--- src/rtl/phase_sequencer.sv ---
// rtl/phase_sequencer.sv - phase/pass sequencer that drives a periodic tick timer
// Steps NPHASE phases of programmable tick length, repeats for a pass count, with hold and abort.
module phase_sequencer #(
   parameter int PW = 2,
   parameter int DW = 8,
   parameter int CW = 8
) (
   input  logic                      clk,
   input  logic                      reset,
   input  logic                      start,
   input  logic                      abort,
   input  logic                      hold,
   input  logic [(2**PW)*DW-1:0]     durations,
   input  logic [CW-1:0]             loops,
   input  logic                      tick,
   output logic                      tmr_enable,
   output logic                      tmr_reset,
   output logic [PW-1:0]             phase,
   output logic                      phase_start,
   output logic                      busy,
   output logic                      done,
   output logic [CW-1:0]             pass_cnt
);

   localparam int NPHASE = 2**PW;

   typedef enum logic [1:0] {S_IDLE, S_RUN, S_HOLD} state_t;

   state_t                 state_q, state_d;
   logic [NPHASE*DW-1:0]   dur_q, dur_d;
   logic [CW-1:0]          loops_q, loops_d;
   logic [DW-1:0]          tick_cnt_q, tick_cnt_d;
   logic [CW-1:0]          pass_cnt_q, pass_cnt_d;
   logic [PW-1:0]          phase_q, phase_d;
   logic                   phase_start_q, phase_start_d;
   logic                   busy_q, busy_d;
   logic                   done_q, done_d;
   logic                   tmr_enable_q, tmr_enable_d;
   logic                   tmr_reset_q, tmr_reset_d;

   logic [DW-1:0]          dur_cur;
   logic [DW:0]            d_eff;
   logic [DW:0]            cnt_inc;
   logic [CW-1:0]          pass_inc;
   logic                   phase_end;
   logic                   last_phase;
   logic                   pass_done;

   // A zero-length phase still consumes one tick.
   assign dur_cur    = dur_q[phase_q*DW +: DW];
   assign d_eff      = (dur_cur == '0) ? (DW+1)'(1) : {1'b0, dur_cur};
   assign cnt_inc    = {1'b0, tick_cnt_q} + (DW+1)'(1);
   assign phase_end  = (cnt_inc >= d_eff);
   assign last_phase = (phase_q == PW'(NPHASE-1));
   assign pass_inc   = pass_cnt_q + CW'(1);
   assign pass_done  = (loops_q != '0) && (pass_inc == loops_q);

   always_ff @(posedge clk) begin
      if (reset) begin
         state_q       <= S_IDLE;
         dur_q         <= '0;
         loops_q       <= '0;
         tick_cnt_q    <= '0;
         pass_cnt_q    <= '0;
         phase_q       <= '0;
         phase_start_q <= 1'b0;
         busy_q        <= 1'b0;
         done_q        <= 1'b0;
         tmr_enable_q  <= 1'b0;
         tmr_reset_q   <= 1'b1;
      end else begin
         state_q       <= state_d;
         dur_q         <= dur_d;
         loops_q       <= loops_d;
         tick_cnt_q    <= tick_cnt_d;
         pass_cnt_q    <= pass_cnt_d;
         phase_q       <= phase_d;
         phase_start_q <= phase_start_d;
         busy_q        <= busy_d;
         done_q        <= done_d;
         tmr_enable_q  <= tmr_enable_d;
         tmr_reset_q   <= tmr_reset_d;
      end
   end

   always_comb begin
      state_d       = state_q;
      dur_d         = dur_q;
      loops_d       = loops_q;
      tick_cnt_d    = tick_cnt_q;
      pass_cnt_d    = pass_cnt_q;
      phase_d       = phase_q;
      phase_start_d = 1'b0;
      busy_d        = busy_q;
      done_d        = 1'b0;
      tmr_enable_d  = tmr_enable_q;
      tmr_reset_d   = tmr_reset_q;
      unique case (state_q)
         S_IDLE: begin
            if (start) begin
               dur_d         = durations;
               loops_d       = loops;
               pass_cnt_d    = '0;
               tick_cnt_d    = '0;
               state_d       = S_RUN;
               busy_d        = 1'b1;
               phase_d       = '0;
               phase_start_d = 1'b1;
               tmr_reset_d   = 1'b0;
               tmr_enable_d  = 1'b1;
            end
         end
         S_RUN: begin
            if (abort) begin
               state_d      = S_IDLE;
               busy_d       = 1'b0;
               tmr_enable_d = 1'b0;
               tmr_reset_d  = 1'b1;
               phase_d      = '0;
            end else begin
               if (tick) begin
                  if (!phase_end) begin
                     tick_cnt_d = cnt_inc[DW-1:0];
                  end else begin
                     tick_cnt_d = '0;
                     if (!last_phase) begin
                        phase_d       = phase_q + PW'(1);
                        phase_start_d = 1'b1;
                     end else begin
                        pass_cnt_d = pass_inc;
                        if (pass_done) begin
                           state_d      = S_IDLE;
                           done_d       = 1'b1;
                           busy_d       = 1'b0;
                           tmr_enable_d = 1'b0;
                           tmr_reset_d  = 1'b1;
                           phase_d      = '0;
                        end else begin
                           phase_d       = '0;
                           phase_start_d = 1'b1;
                        end
                     end
                  end
               end
               // Completion wins over a simultaneous hold request.
               if (hold && (state_d == S_RUN)) begin
                  state_d      = S_HOLD;
                  tmr_enable_d = 1'b0;
               end
            end
         end
         S_HOLD: begin
            if (abort) begin
               state_d      = S_IDLE;
               busy_d       = 1'b0;
               tmr_enable_d = 1'b0;
               tmr_reset_d  = 1'b1;
               phase_d      = '0;
            end else if (!hold) begin
               state_d      = S_RUN;
               tmr_enable_d = 1'b1;
            end
         end
         default: begin
            state_d = S_IDLE;
         end
      endcase
   end

   always_comb begin
      tmr_enable  = tmr_enable_q;
      tmr_reset   = tmr_reset_q;
      phase       = phase_q;
      phase_start = phase_start_q;
      busy        = busy_q;
      done        = done_q;
      pass_cnt    = pass_cnt_q;
   end

endmodule

--- config.mk ---
export PLATFORM = asap7
export DESIGN_NAME = phase_sequencer
export DESIGN_NICKNAME = d
export VERILOG_FILES = /design/src/rtl/phase_sequencer.sv
export SDC_FILE = /design/constraint.sdc
export NUM_CORES = 1
export LEC_CHECK = 0
export BUFFER_PORTS_ARGS = -buffer_cell BUFx2_ASAP7_75t_R
export CORE_MARGIN = 1
export CORE_UTILIZATION = 60
export CORNER = TC
export DETAILED_ROUTE_END_ITERATION = 8
export GPL_TIMING_DRIVEN = 0
export PLACE_DENSITY_LB_ADDON = 0.15
export SYNTH_ARGS = -nofsm -noshare
export SYNTH_HDL_FRONTEND = slang
export SYNTH_SLANG_ARGS = --single-unit
--- constraint.sdc ---
# times in ps, capacitances in fF
create_clock -name clk -period 840 [get_ports clk]
set_input_delay 168 -clock clk [delete_from_list [all_inputs] [get_ports clk]]
set_output_delay 168 -clock clk [all_outputs]
set_load 2 [all_outputs]
## After elaboration in Yosys (flattened, before gate mapping)

Index checks and enable logic that the tools add are counted.

- Bits in registers: 65
- Input port bits: 46
- Output and inout port bits: 15
- Word-level logic and storage cells: 114

- Add/sub/neg operators: 3
- Magnitude comparators: 1
- Equal/unequal tests: 20
- Shift-type cells: 1
- Mux-type cells: 59
- Bitwise logic cells: 4
- Reduce and logical (&&, ||, !) cells: 15

Operator list:

| operator | number |
|---|---|
| $mux 8 | 9 |
| $mux 2 | 17 |
| $pmux 8 s2 | 2 |
| $shiftx 32x6->8 | 1 |
| $mux 1 | 25 |
| $ne 4x4->1 const B | 4 |
| $ne 3x3->1 const B | 5 |
| $reduce_and 7->1 | 2 |
| $ne 2x2->1 const B | 6 |
| $pmux 2 s3 | 2 |
| $add 8x1->9 const B | 1 |
| $ge 9x8->1 | 1 |
| $pmux 1 s3 | 3 |
| $add 8x1->8 const B | 1 |
| $eq 8x8->1 | 1 |
| $logic_not 8->1 | 1 |
| $reduce_bool 8->1 | 1 |
| $reduce_and 6->1 | 1 |
| $reduce_or 6->1 | 1 |
| $reduce_and 5->1 | 1 |
| $eq 2x1->1 const B | 2 |
| $eq 2x2->1 const B | 2 |
| $not 1->1 | 4 |
| $reduce_and 2->1 | 2 |
| other kinds (7) | 8 |

## Longest topological paths before layout

Gate-level depths: netlist of the first run.

- Depth after elaboration: 14
- Gate-level depth with buffers: 13
- Gate-level depth less buffers: 11

## Worst setup path after synthesis of the first run

OpenSTA, ideal clock, no wires.

- Kind: reg2reg
- Start: register tick_cnt_q[1]
- End: register pass_cnt_q[0] (netlist: pass_cnt[0])
- Setup time: 19.3 ps
- Data arrival time: 409.0 ps
- Required time: 820.7 ps
- Setup slack: 411.6 ps
- Stages on the path, launching flop included: 12
- Path buffers: 2
- Clock period less this slack: 428.4 ps
- Cell sequence: DFFHQNx1 -> OR5x1 -> BUFx6f -> OR3x2 -> INVx1 -> FAx1 -> AOI21x1 -> AND4x1 -> OA31x2 -> BUFx6f -> OAI21x1 -> AO22x2

- Cells in the longest elaborated chain, start to end: 4

Ends and longest elaborated chain:

| item | RTL line | text |
|---|---|---|
| start, declared | 32 | `logic [DW-1:0] tick_cnt_q, tick_cnt_d;` |
| start signal, assigned | 75 | `tick_cnt_q <= tick_cnt_d;` |
| $add 8x1->9 | 52 | `assign cnt_inc = {1'b0, tick_cnt_q} + (DW+1)'(1);` |
| $ge 9x8->1 | 53 | `assign phase_end = (cnt_inc >= d_eff);` |
| $ne 2x2->1 (no line) | -- |  |
| $reduce_and 6->1 (no line) | -- |  |
| end signal, assigned | 76 | `pass_cnt_q <= pass_cnt_d;` |
| end, declared | 33 | `logic [CW-1:0] pass_cnt_q, pass_cnt_d;` |

Every way passes these cells.
A chain may end at the register's enable or synchronous reset.

## Final worst setup path of the first run

Ends and elaborated chain as after synthesis.

==> metrics, run 1 <==
Overflow after GRT=0; Async SR Flop Fraction=0%; Port Buffers=59; Detailed Place HPWL=1000 um; share of cells above drive strength 1=43.6%; Max clock buf depth=2; CTS tree=built; Max VDD drop=0.00154 V; Design Area, Final=68.6 um2; Die H=12.1 um; Sink Count=65; crit path kind=flip-flop to flip-flop; Worst Setup End Kind=flip-flop; commonest non-fill, non-tap cell in the layout=BUFx2; drt pass-1 iters=4; # rows=36; GRT M3 Usage=20.9%; DRC viols=0; Iter 0 DRT Violations=113; CP Data Required Time=903 ps; Yosys cell types=39; worst-path maximum fanout=10; Final Cycle Share=56.8%; Worst slew margin=72.6%; die area=145 um2; CTS root buf=BUFx2; Yosys reg bits=65; vias in the first global route=4355; top cell type's share of synthesized area=31.2%; Diodes inserted=0; H-tree levels=3; GR Layer Usage M4=3.01%; most frequent cells in the layout=100 x BUFx2, 65 x DFFHQNx1, 61 x OA211x2; final WL=1.28 mm; Top FF cell, synth=DFFHQNx1; post-synth top area cell=DFFHQNx1; hold_buf cts=0; Fmax achieved=2100 MHz; Layout Nets=597; outcome=complete, no violations; GRT Max-Usage Layer=M2; Total Routing Usage GR=10.8%; CTS Buf Count=9; Final ANT Viol Nets=0; Die W=12.1 um; Static Leak=0.0619 uW; Final Hold Vio Count=0; Setup Buffers After CTS=0; sequential fraction of the synthesis area=31.2%; Slew Viols, Final=0; Synth Net Count=527; Mapped Area=60.7 um2; placed cell areas=67.1 um2; worst-skew pair later-pin latency=65 ps; largest net degree at the start of global routing=11; vias=4722; setup violators final=0; global-route wire length before repair=2.07 mm; M2 global-route usage=25.7%; CP arrival=540 ps; Syn Area/Cell=0.126 um2; IO Count=61; Clock Skew=5.94 ps; power per cell area=3380 nW/um2; Mapped Cells=480; clk slew on worst S/H paths=35 ps; wire per inst=2.05 um; core area=97.1 um2; Yosys warning total=1; synth top area cells=DFFHQNx1 31%, OA211x2 12%, NAND2x1 7.1%, OR3x1 4.3%, BUFx2 3.8%; Period minus WS final=477 ps; # Max-Cap Violations=0; worst slew pin tran=87.6 ps; RSZ-0062 raised after global routing=false; routability cong.=0.588; Starting Density=62.5%; DR vias/cell=7.56; crit start category=flip-flop; Setup TNS Final=0 ps; PostCTS Resize Cnt=0; Area growth syn-to-layout=13.0%; Hold Crit Class=flip-flop to flip-flop
registers in the layout, indices dropped and copies added, names as in the netlist, 2 cells and up:
name / count
tick_cnt_q: 8
loops_q: 8
state_q: 2
dur_q: 32
phase: 2
pass_cnt: 8
Yosys cell counts (2+ instances only):
library cell / number
OA211x2: 61
OAI21x1: 10
OR4x1: 16
NOR3x1: 3
AND2x2: 15
OA21x2: 10
AO21x1: 11
AOI22x1: 3
AOI211x1: 8
OR3x1: 30
BUFx6f: 5
AO211x2: 5
AO21x2: 6
DFFHQNx1: 65
OR2x2: 10
OR5x1: 6
AOI21x1: 11
XOR2x2: 2
AND3x1: 13
NOR2x1: 26
AO221x1: 2
AND5x1: 4
OA33x2: 2
XNOR2x2: 13
AND4x1: 5
BUFx2: 32
INVx1: 44
NAND2x1: 49
AOI221x1: 3
per-layer routing:
layer	up-vias	wire length (um)
M7	-	0
M6	0	1
M5	2	40
M4	55	155
M3	331	602
M2	2483	483
M1	1851	-
where the power goes:
group / switching (uW) / total [uW] / internal, uW
clock network: 33.0 / 62.4 / 29.4
registers: 4.93 / 105 / 100
logic: 33.9 / 64.3 / 30.3
path summary, 6_finish.rpt:
check | depth (start not counted) | start | end | slack, ps
hold / removal | 1 | busy | busy | 62
hold reg to reg | 1 | busy | busy | 62
setup / recovery | 11 | tick_cnt_q[1] | pass_cnt[0] | 363
setup reg to reg | 11 | tick_cnt_q[1] | pass_cnt[0] | 363
per-stage QoR:
| step | hold WS, ps | utilization [%] | worst slack [ps] | cells | total power, uW |
|---|---|---|---|---|---|
| after floorplan | 59.0 | - | 412 | 480 | 161 |
| after detailed placement | 63.0 | 69.1 | 374 | 611 | 173 |
| after global placement | 61.5 | 69.1 | 376 | 611 | 172 |
| after CTS | 62.5 | 70.7 | 366 | 625 | 232 |
| final | 62.0 | 70.7 | 363 | 625 | 232 |
| after global routing | 64.5 | 70.7 | 349 | 625 | 238 |
area by class of cell:
class	instances	area, um2
Buffer	38	3.32
Clock buffer	13	1.44
Clock inverter	1	0.0729
Fill cell	551	28.5
Inverter	45	2.00
Multi-Input combinational cell	332	36.4
Sequential cell	65	19.0
Tap cell	72	2.10
Timing Repair Buffer	59	4.30
logic make-up after synthesis:
logic type               after synthesis  synth area share [%]
AND/OR/NAND/NOR                      178                  27.0
AO/OA/AOI/OAI                        137                  28.4
adder cells (fa/ha/maj)                1                 0.336
flip-flops                            65                  31.2
buffers and inverters                 83                  8.77
XOR/XNOR                              16                  4.25
critical path: stages (launching register included):
cell and delay (ps):
DFFHQNx1 75, OR5x1 53, BUFx6f 25, OR3x2 45
INVx1 22, FAx1 56, AOI21x1 19, AND4x1 39
OA31x2 47, BUFx6f 30, OAI21x1 24, AO22x2 35
Note: power is estimated with default switching activity, not from simulation.
==> inputs of run 2 (changes only) <==
--- a/config.mk
+++ b/config.mk
@@ -7,7 +7,7 @@
 export LEC_CHECK = 0
 export BUFFER_PORTS_ARGS = -buffer_cell BUFx2_ASAP7_75t_R
 export CORE_MARGIN = 1
-export CORE_UTILIZATION = 60
+export CORE_UTILIZATION = 53
 export CORNER = TC
 export DETAILED_ROUTE_END_ITERATION = 8
 export GPL_TIMING_DRIVEN = 0
==> constraint.sdc (replaced) <==
# times in ps, capacitances in fF
create_clock -name clk -period 410 [get_ports clk]
set_input_delay 82 -clock clk [delete_from_list [all_inputs] [get_ports clk]]
set_output_delay 82 -clock clk [all_outputs]
set_load 2 [all_outputs]
==> metrics, run 2 (synthesis results as in run 1) <==
outcome=complete, but fails checks; failing checks=negative setup slack; setup violators final=13 (+13); largest net degree at the start of global routing=14 (+3); reg-to-reg setup timing slack=-17 ps (-380 ps); # rows=39 (+8.3%); multi-input logic area=36.7 um2 (+0.68%); CTS tree=built; Worst slew margin=80.0% (+7.4 points); commonest non-fill, non-tap cell in the layout=BUFx2; vias=4806 (+1.8%); clk slew on worst S/H paths=27 ps (-7 ps); Top reg by flops=dur_q; post-layout util=64.2% (-6.4 points); drt pass-1 iters=4 (unchanged); DR vias/cell=7.30 (-3.3%); Layout Nets=622 (+4.2%); routability cong.=0.557 (-5.3%); critical-path cell list=BUFx6f -> BUFx12f -> NAND2x2 -> OA211x2 -> OA33x2 -> OR5x1 -> AOI21x1 -> OA31x2 -> BUFx6f -> OAI21x1 -> AO22x2; final WL=1.40 mm (+8.7%); Max VDD drop=0.00275 V (+78%); Max clock buf depth=2 (unchanged); H-tree levels=3 (unchanged); Worst path slowest cell=DFFHQNx2; Hold Crit Class=primary input to flip-flop; R2R depth=11 (unchanged); vias in the first global route=4591 (+5.4%); CTS root buf=BUFx4; Final Hold Vio Count=0 (unchanged); max FFs per register=32 (unchanged); # Max-Cap Violations=0 (unchanged); worst-path maximum fanout=8 (-2); Overflow after GRT=0 (unchanged); worst-skew pair later-pin latency=65 ps (about the same); core area=112 um2 (+15%); Period minus WS final=427 ps (-49.8 ps); Hold Startpoint=durations[17]; M4 routed wirelength=123 um (-21%); CP peak stage delay=73 ps (-2 ps); Die W=12.7 um (+5.3%); Static Leak=0.0687 uW (+11%); most frequent cells in the layout=88 x BUFx2, 63 x DFFHQNx1, 61 x OA211x2; Fmax achieved=2340 MHz (+12%); reg2reg start=phase[0]; Worst Setup End Kind=flip-flop; Area growth syn-to-layout=18.5%; global-route wire length before repair=2.21 mm (+6.8%); WHS Path Cells=2 (+1); CTS Buf Count=9 (unchanged); length of routed M3 wiring=679 um (+13%); die area=161 um2 (+11%); Sink Count=65 (unchanged); CP Data Required Time=471 ps (-431 ps); CP dominant cell by count=BUFx6f; RSZ-0062 raised after global routing=true; Tot Pwr=507 uW (+120%); Final Cycle Share=104% (+47 points); Iter 0 DRT Violations=153 (+35%); Final ANT Viol Nets=0 (unchanged); register area=19.0 um2 (+0.15%); M2 WL=541 um (+12%); worst slew pin tran=63.9 ps (-23.6 ps); Fillers=625 (+13%); final worst slack=-17.2 ps (-380 ps); Total Routing Usage GR=10.6% (-0.23 points); power per cell area=7050 nW/um2 (+110%); Non-Filler Instances=658 (+5.3%); Starting Density=54.2% (-8.3 points); Clock Skew=4.78 ps (-1.17 ps); crit start category=flip-flop; Diodes inserted=0 (unchanged); Worst setup startpoint=phase[0]; Port Buffers=59 (unchanged); share of cells above drive strength 1=47.6% (+4.0 points); Reg2Reg Capture Point=pass_cnt[0]; DRC viols=0 (unchanged); Hold Path Sink=dur_q[17]; wire per inst=2.12 um (+3.3%); Slew Viols, Final=0 (unchanged); CP arrival=489 ps (-51 ps); Detailed Place HPWL=1.02 mm (+1.7%); IO Count=61 (unchanged); Die H=12.7 um (+5.3%); crit path kind=flip-flop to flip-flop; placed cells=617 (+0.98%)
-- run 2: how the worst max path moves through the flow --
| stage | end | slack [ps] | cells past startpoint |
|---|---|---|---|
| floorplan | pass_cnt[0] | -9 | 12 |
| global placement | pass_cnt[0] | -43 | 12 |
| detailed placement | pass_cnt[0] | -47 | 12 |
| CTS | pass_cnt[0] | -16 | 12 |
| global route | pass_cnt[0] | -22 | 11 |
| finish | pass_cnt[0] | -17 | 11 |
-- run 2: cell type report --
cell class              count  share of cell area (%)
plain buffers              37                    4.80
clock buffers              11                    1.72
clock inverters             5                   0.790
inverters                  45                    2.84
multi-input cells         332                    51.0
flip-flops and latches     65                    26.4
well taps                  78                    3.16
repair buffers             85                    9.34
-- run 2: per-stage QoR --
step	worst slack [ps]	instance area, um2	hold WS (ps)	setup TNS (ps)
floorplan	-9.44	60.7	59.0	-91.1
global placement	-43.0	67.3	66.6	-769
detailed placement	-46.5	67.3	66.3	-855
CTS	-16.2	71.7	43.5	-153
global route	-22.0	72.0	40.4	-244
finish	-17.2	72.0	45.0	-161
-- run 2: worst max-delay path, delay by kind of cell (launching register included) --
family / cells / cell delay [ps]
and+or+nand+nor: 2 / 62
AOI/OAI and AO/OA: 6 / 210
buffers and inverters: 3 / 73
DFF: 1 / 73
-- run 2: what timing repair did --
item / in CTS / in global routing
resized for setup: 12 / 6
setup endpoints to repair: 25 / 22
hold buffers: 0 / 0
setup buffers: 24 / 1
pin swaps: 23 / 12
cloned: 0 / 1
-- run 2: layer usage --
metal	track usage, %	share of wire, %
M5	3.96	3.7
M6	0	0
M2	24.1	39
M3	21.1	49
M4	2.59	8.8
M7	0	0
-- run 2: where the power goes --
part | leakage [uW] | internal [uW] | switching, uW
combinational | 0.0517 | 71.2 | 72.9
clock | 0.00226 | 62.6 | 83.6
sequential | 0.0147 | 206 | 11.0
total | 0.0687 | 339 | 168
==> inputs of run 3 (changes only) <==
==> constraint.sdc (replaced) <==
# times in ps, capacitances in fF
create_clock -name clk -period 410 [get_ports clk]
set_input_delay 20.5 -clock clk [delete_from_list [all_inputs] [get_ports clk]]
set_output_delay 20.5 -clock clk [all_outputs]
set_load 2 [all_outputs]
==> metrics, run 3 (synthesis results as in run 1) <==
# rows=39 (unchanged); WHS Path Cells=3 (+1); Non-Filler Instances=714 (+8.5%); largest net degree at the start of global routing=14 (unchanged); Total Routing Usage GR=10.9% (+0.31 points); Starting Density=54.2% (unchanged); routability cong.=0.557 (unchanged); hold slack=3.15 ps (-41.8 ps); vias in the first global route=4778 (+4.1%); Worst path slowest cell=DFFHQNx2; # Max-Cap Violations=0 (unchanged); Setup TNS Final=-156 ps (+5.94 ps); drt pass-1 iters=4 (unchanged); IO Count=61 (unchanged); M2 WL=553 um (+2.2%); die area=161 um2 (unchanged); Final Hold Vio Count=0 (unchanged); DRC viols=0 (unchanged); Area growth syn-to-layout=25.3%; CTS root buf=BUFx4; Sink Count=65 (unchanged); crit path kind=flip-flop to flip-flop; CP dominant cell by count=BUFx6f; Final ANT Viol Nets=0 (unchanged); vias=5104 (+6.2%); length of routed M3 wiring=721 um (+6.2%); reg2reg start=phase[0]; failing checks=negative setup slack; final worst slack=-16.9 ps (+0.282 ps); RSZ-0062 raised after global routing=true; Fmax achieved=2340 MHz (about the same); Overflow after GRT=0 (unchanged); Detailed Place HPWL=1.02 mm (unchanged); M4 routed wirelength=122 um (-0.81%); max FFs per register=32 (unchanged); share of cells above drive strength 1=52.2% (+4.6 points); post-layout util=67.9% (+3.6 points); outcome=complete, but fails checks; Layout Nets=678 (+9.0%); Max clock buf depth=2 (unchanged); worst-skew pair later-pin latency=66 ps (about the same); CTS tree=built; global-route wire length before repair=2.28 mm (+3.1%); Die W=12.7 um (unchanged); worst slew pin tran=63.2 ps (-0.744 ps); Iter 0 DRT Violations=106 (-31%); Die H=12.7 um (unchanged); Max VDD drop=0.00262 V (-5.0%); CP peak stage delay=73 ps (about the same); Final Cycle Share=104% (about the same); Clock Skew=5.23 ps (+0.453 ps); CP top delay family=compound AO/OA/AOI/OAI gates; R2R depth=11 (unchanged); setup violators final=13 (unchanged); Static Leak=0.0726 uW (+5.7%); Top reg by flops=dur_q; worst-path maximum fanout=8 (unchanged); wire per inst=2.04 um (-4.0%); Period minus WS final=427 ps (-0.282 ps); power per cell area=6780 nW/um2 (-3.7%); placed cells=617 (unchanged); Slew Viols, Final=0 (unchanged); DR vias/cell=7.15 (-2.1%); Worst slew margin=80.3% (+0.23 points); Reg2Reg Capture Point=pass_cnt[0]; CP Data Required Time=471 ps (about the same); final WL=1.45 mm (+4.2%); CP arrival=488 ps (about the same); Worst Setup End Kind=flip-flop; clk slew on worst S/H paths=27 ps (about the same); most frequent cells in the layout=144 x BUFx2, 63 x DFFHQNx1, 61 x OA211x2; Port Buffers=59 (unchanged); Top Metal Used=M5; CTS Buf Count=9 (unchanged); Hold Path Sink=dur_q[13]; commonest non-fill, non-tap cell in the layout=BUFx2; critical-path cell list=BUFx6f -> BUFx12f -> NAND2x2 -> OA211x2 -> OA33x2 -> OR5x1 -> AOI21x1 -> OA31x2 -> BUFx6f -> OAI21x1 -> AO22x2; Hold Startpoint=durations[13]; H-tree levels=3 (unchanged); crit start category=flip-flop; Hold Crit Class=primary input to flip-flop; reg-to-reg setup timing slack=-17 ps (about the same); core area=112 um2 (unchanged); Diodes inserted=0 (unchanged); CP Buf/Inv Count=3 (unchanged)
## run 3: per-stage QoR
step | total power (uW) | cell area (um2) | setup WS [ps]
2_1_floorplan | 330 | 60.7 | -9.44
3_3_place_gp | 354 | 67.3 | -43.0
3_5_place_dp | 355 | 67.3 | -46.5
4_1_cts | 510 | 74.5 | -16.2
5_1_grt | 530 | 76.0 | -22.2
6_report | 516 | 76.0 | -16.9
## run 3: worst register-to-register path, delay by kind of cell (launching register included)
family / cells / stage delay (ps)
AO/OA/AOI/OAI: 6 / 212
buffers and inverters: 3 / 77
flip-flops: 1 / 73
AND/OR/NAND/NOR: 2 / 62
## run 3: how the worst max path moves through the flow
stage | from | cells past startpoint | endpoint
after floorplan | tick_cnt_q[0] | 12 | pass_cnt[0]
after global placement | tick_cnt_q[0] | 12 | pass_cnt[0]
after detailed placement | tick_cnt_q[0] | 12 | pass_cnt[0]
after CTS | tick_cnt_q[0] | 12 | pass_cnt[0]
after global routing | phase[0] | 11 | pass_cnt[0]
final | phase[0] | 11 | pass_cnt[0]
## run 3: repair_timing
item	4_1_cts	5_1_grt
gates cloned	0	1
endpoints found under the setup margin	25	22
setup buffers	24	1
hold buffers	39	17
endpoints found under the hold margin	29	17
pin swaps	23	12
gates resized for setup	12	6
## run 3: layout make-up
cell class                 instances  area [um2]
tap                               78        2.27
clock buffer                      11        1.24
timing repair buffer             141        10.8
multi-input combinational        332        36.7
clock inverter                     5       0.569
buffer                            37        3.46
inverter                          45        2.04
fill                             600        36.0
sequential                        65        19.0
## run 3: report_power, final
part / switching (uW) / total, uW / internal [uW]
clock network: 83.0 / 146 / 62.5
registers: 11.2 / 217 / 206
logic: 75.4 / 153 / 77.9
## run 3: metal layers
metal	track usage, %	up-vias
M1	-	2014
M2	24.6	2731
M3	21.9	308
M4	2.49	51
M5	4.21	0
M6	0	0
M7	0	-
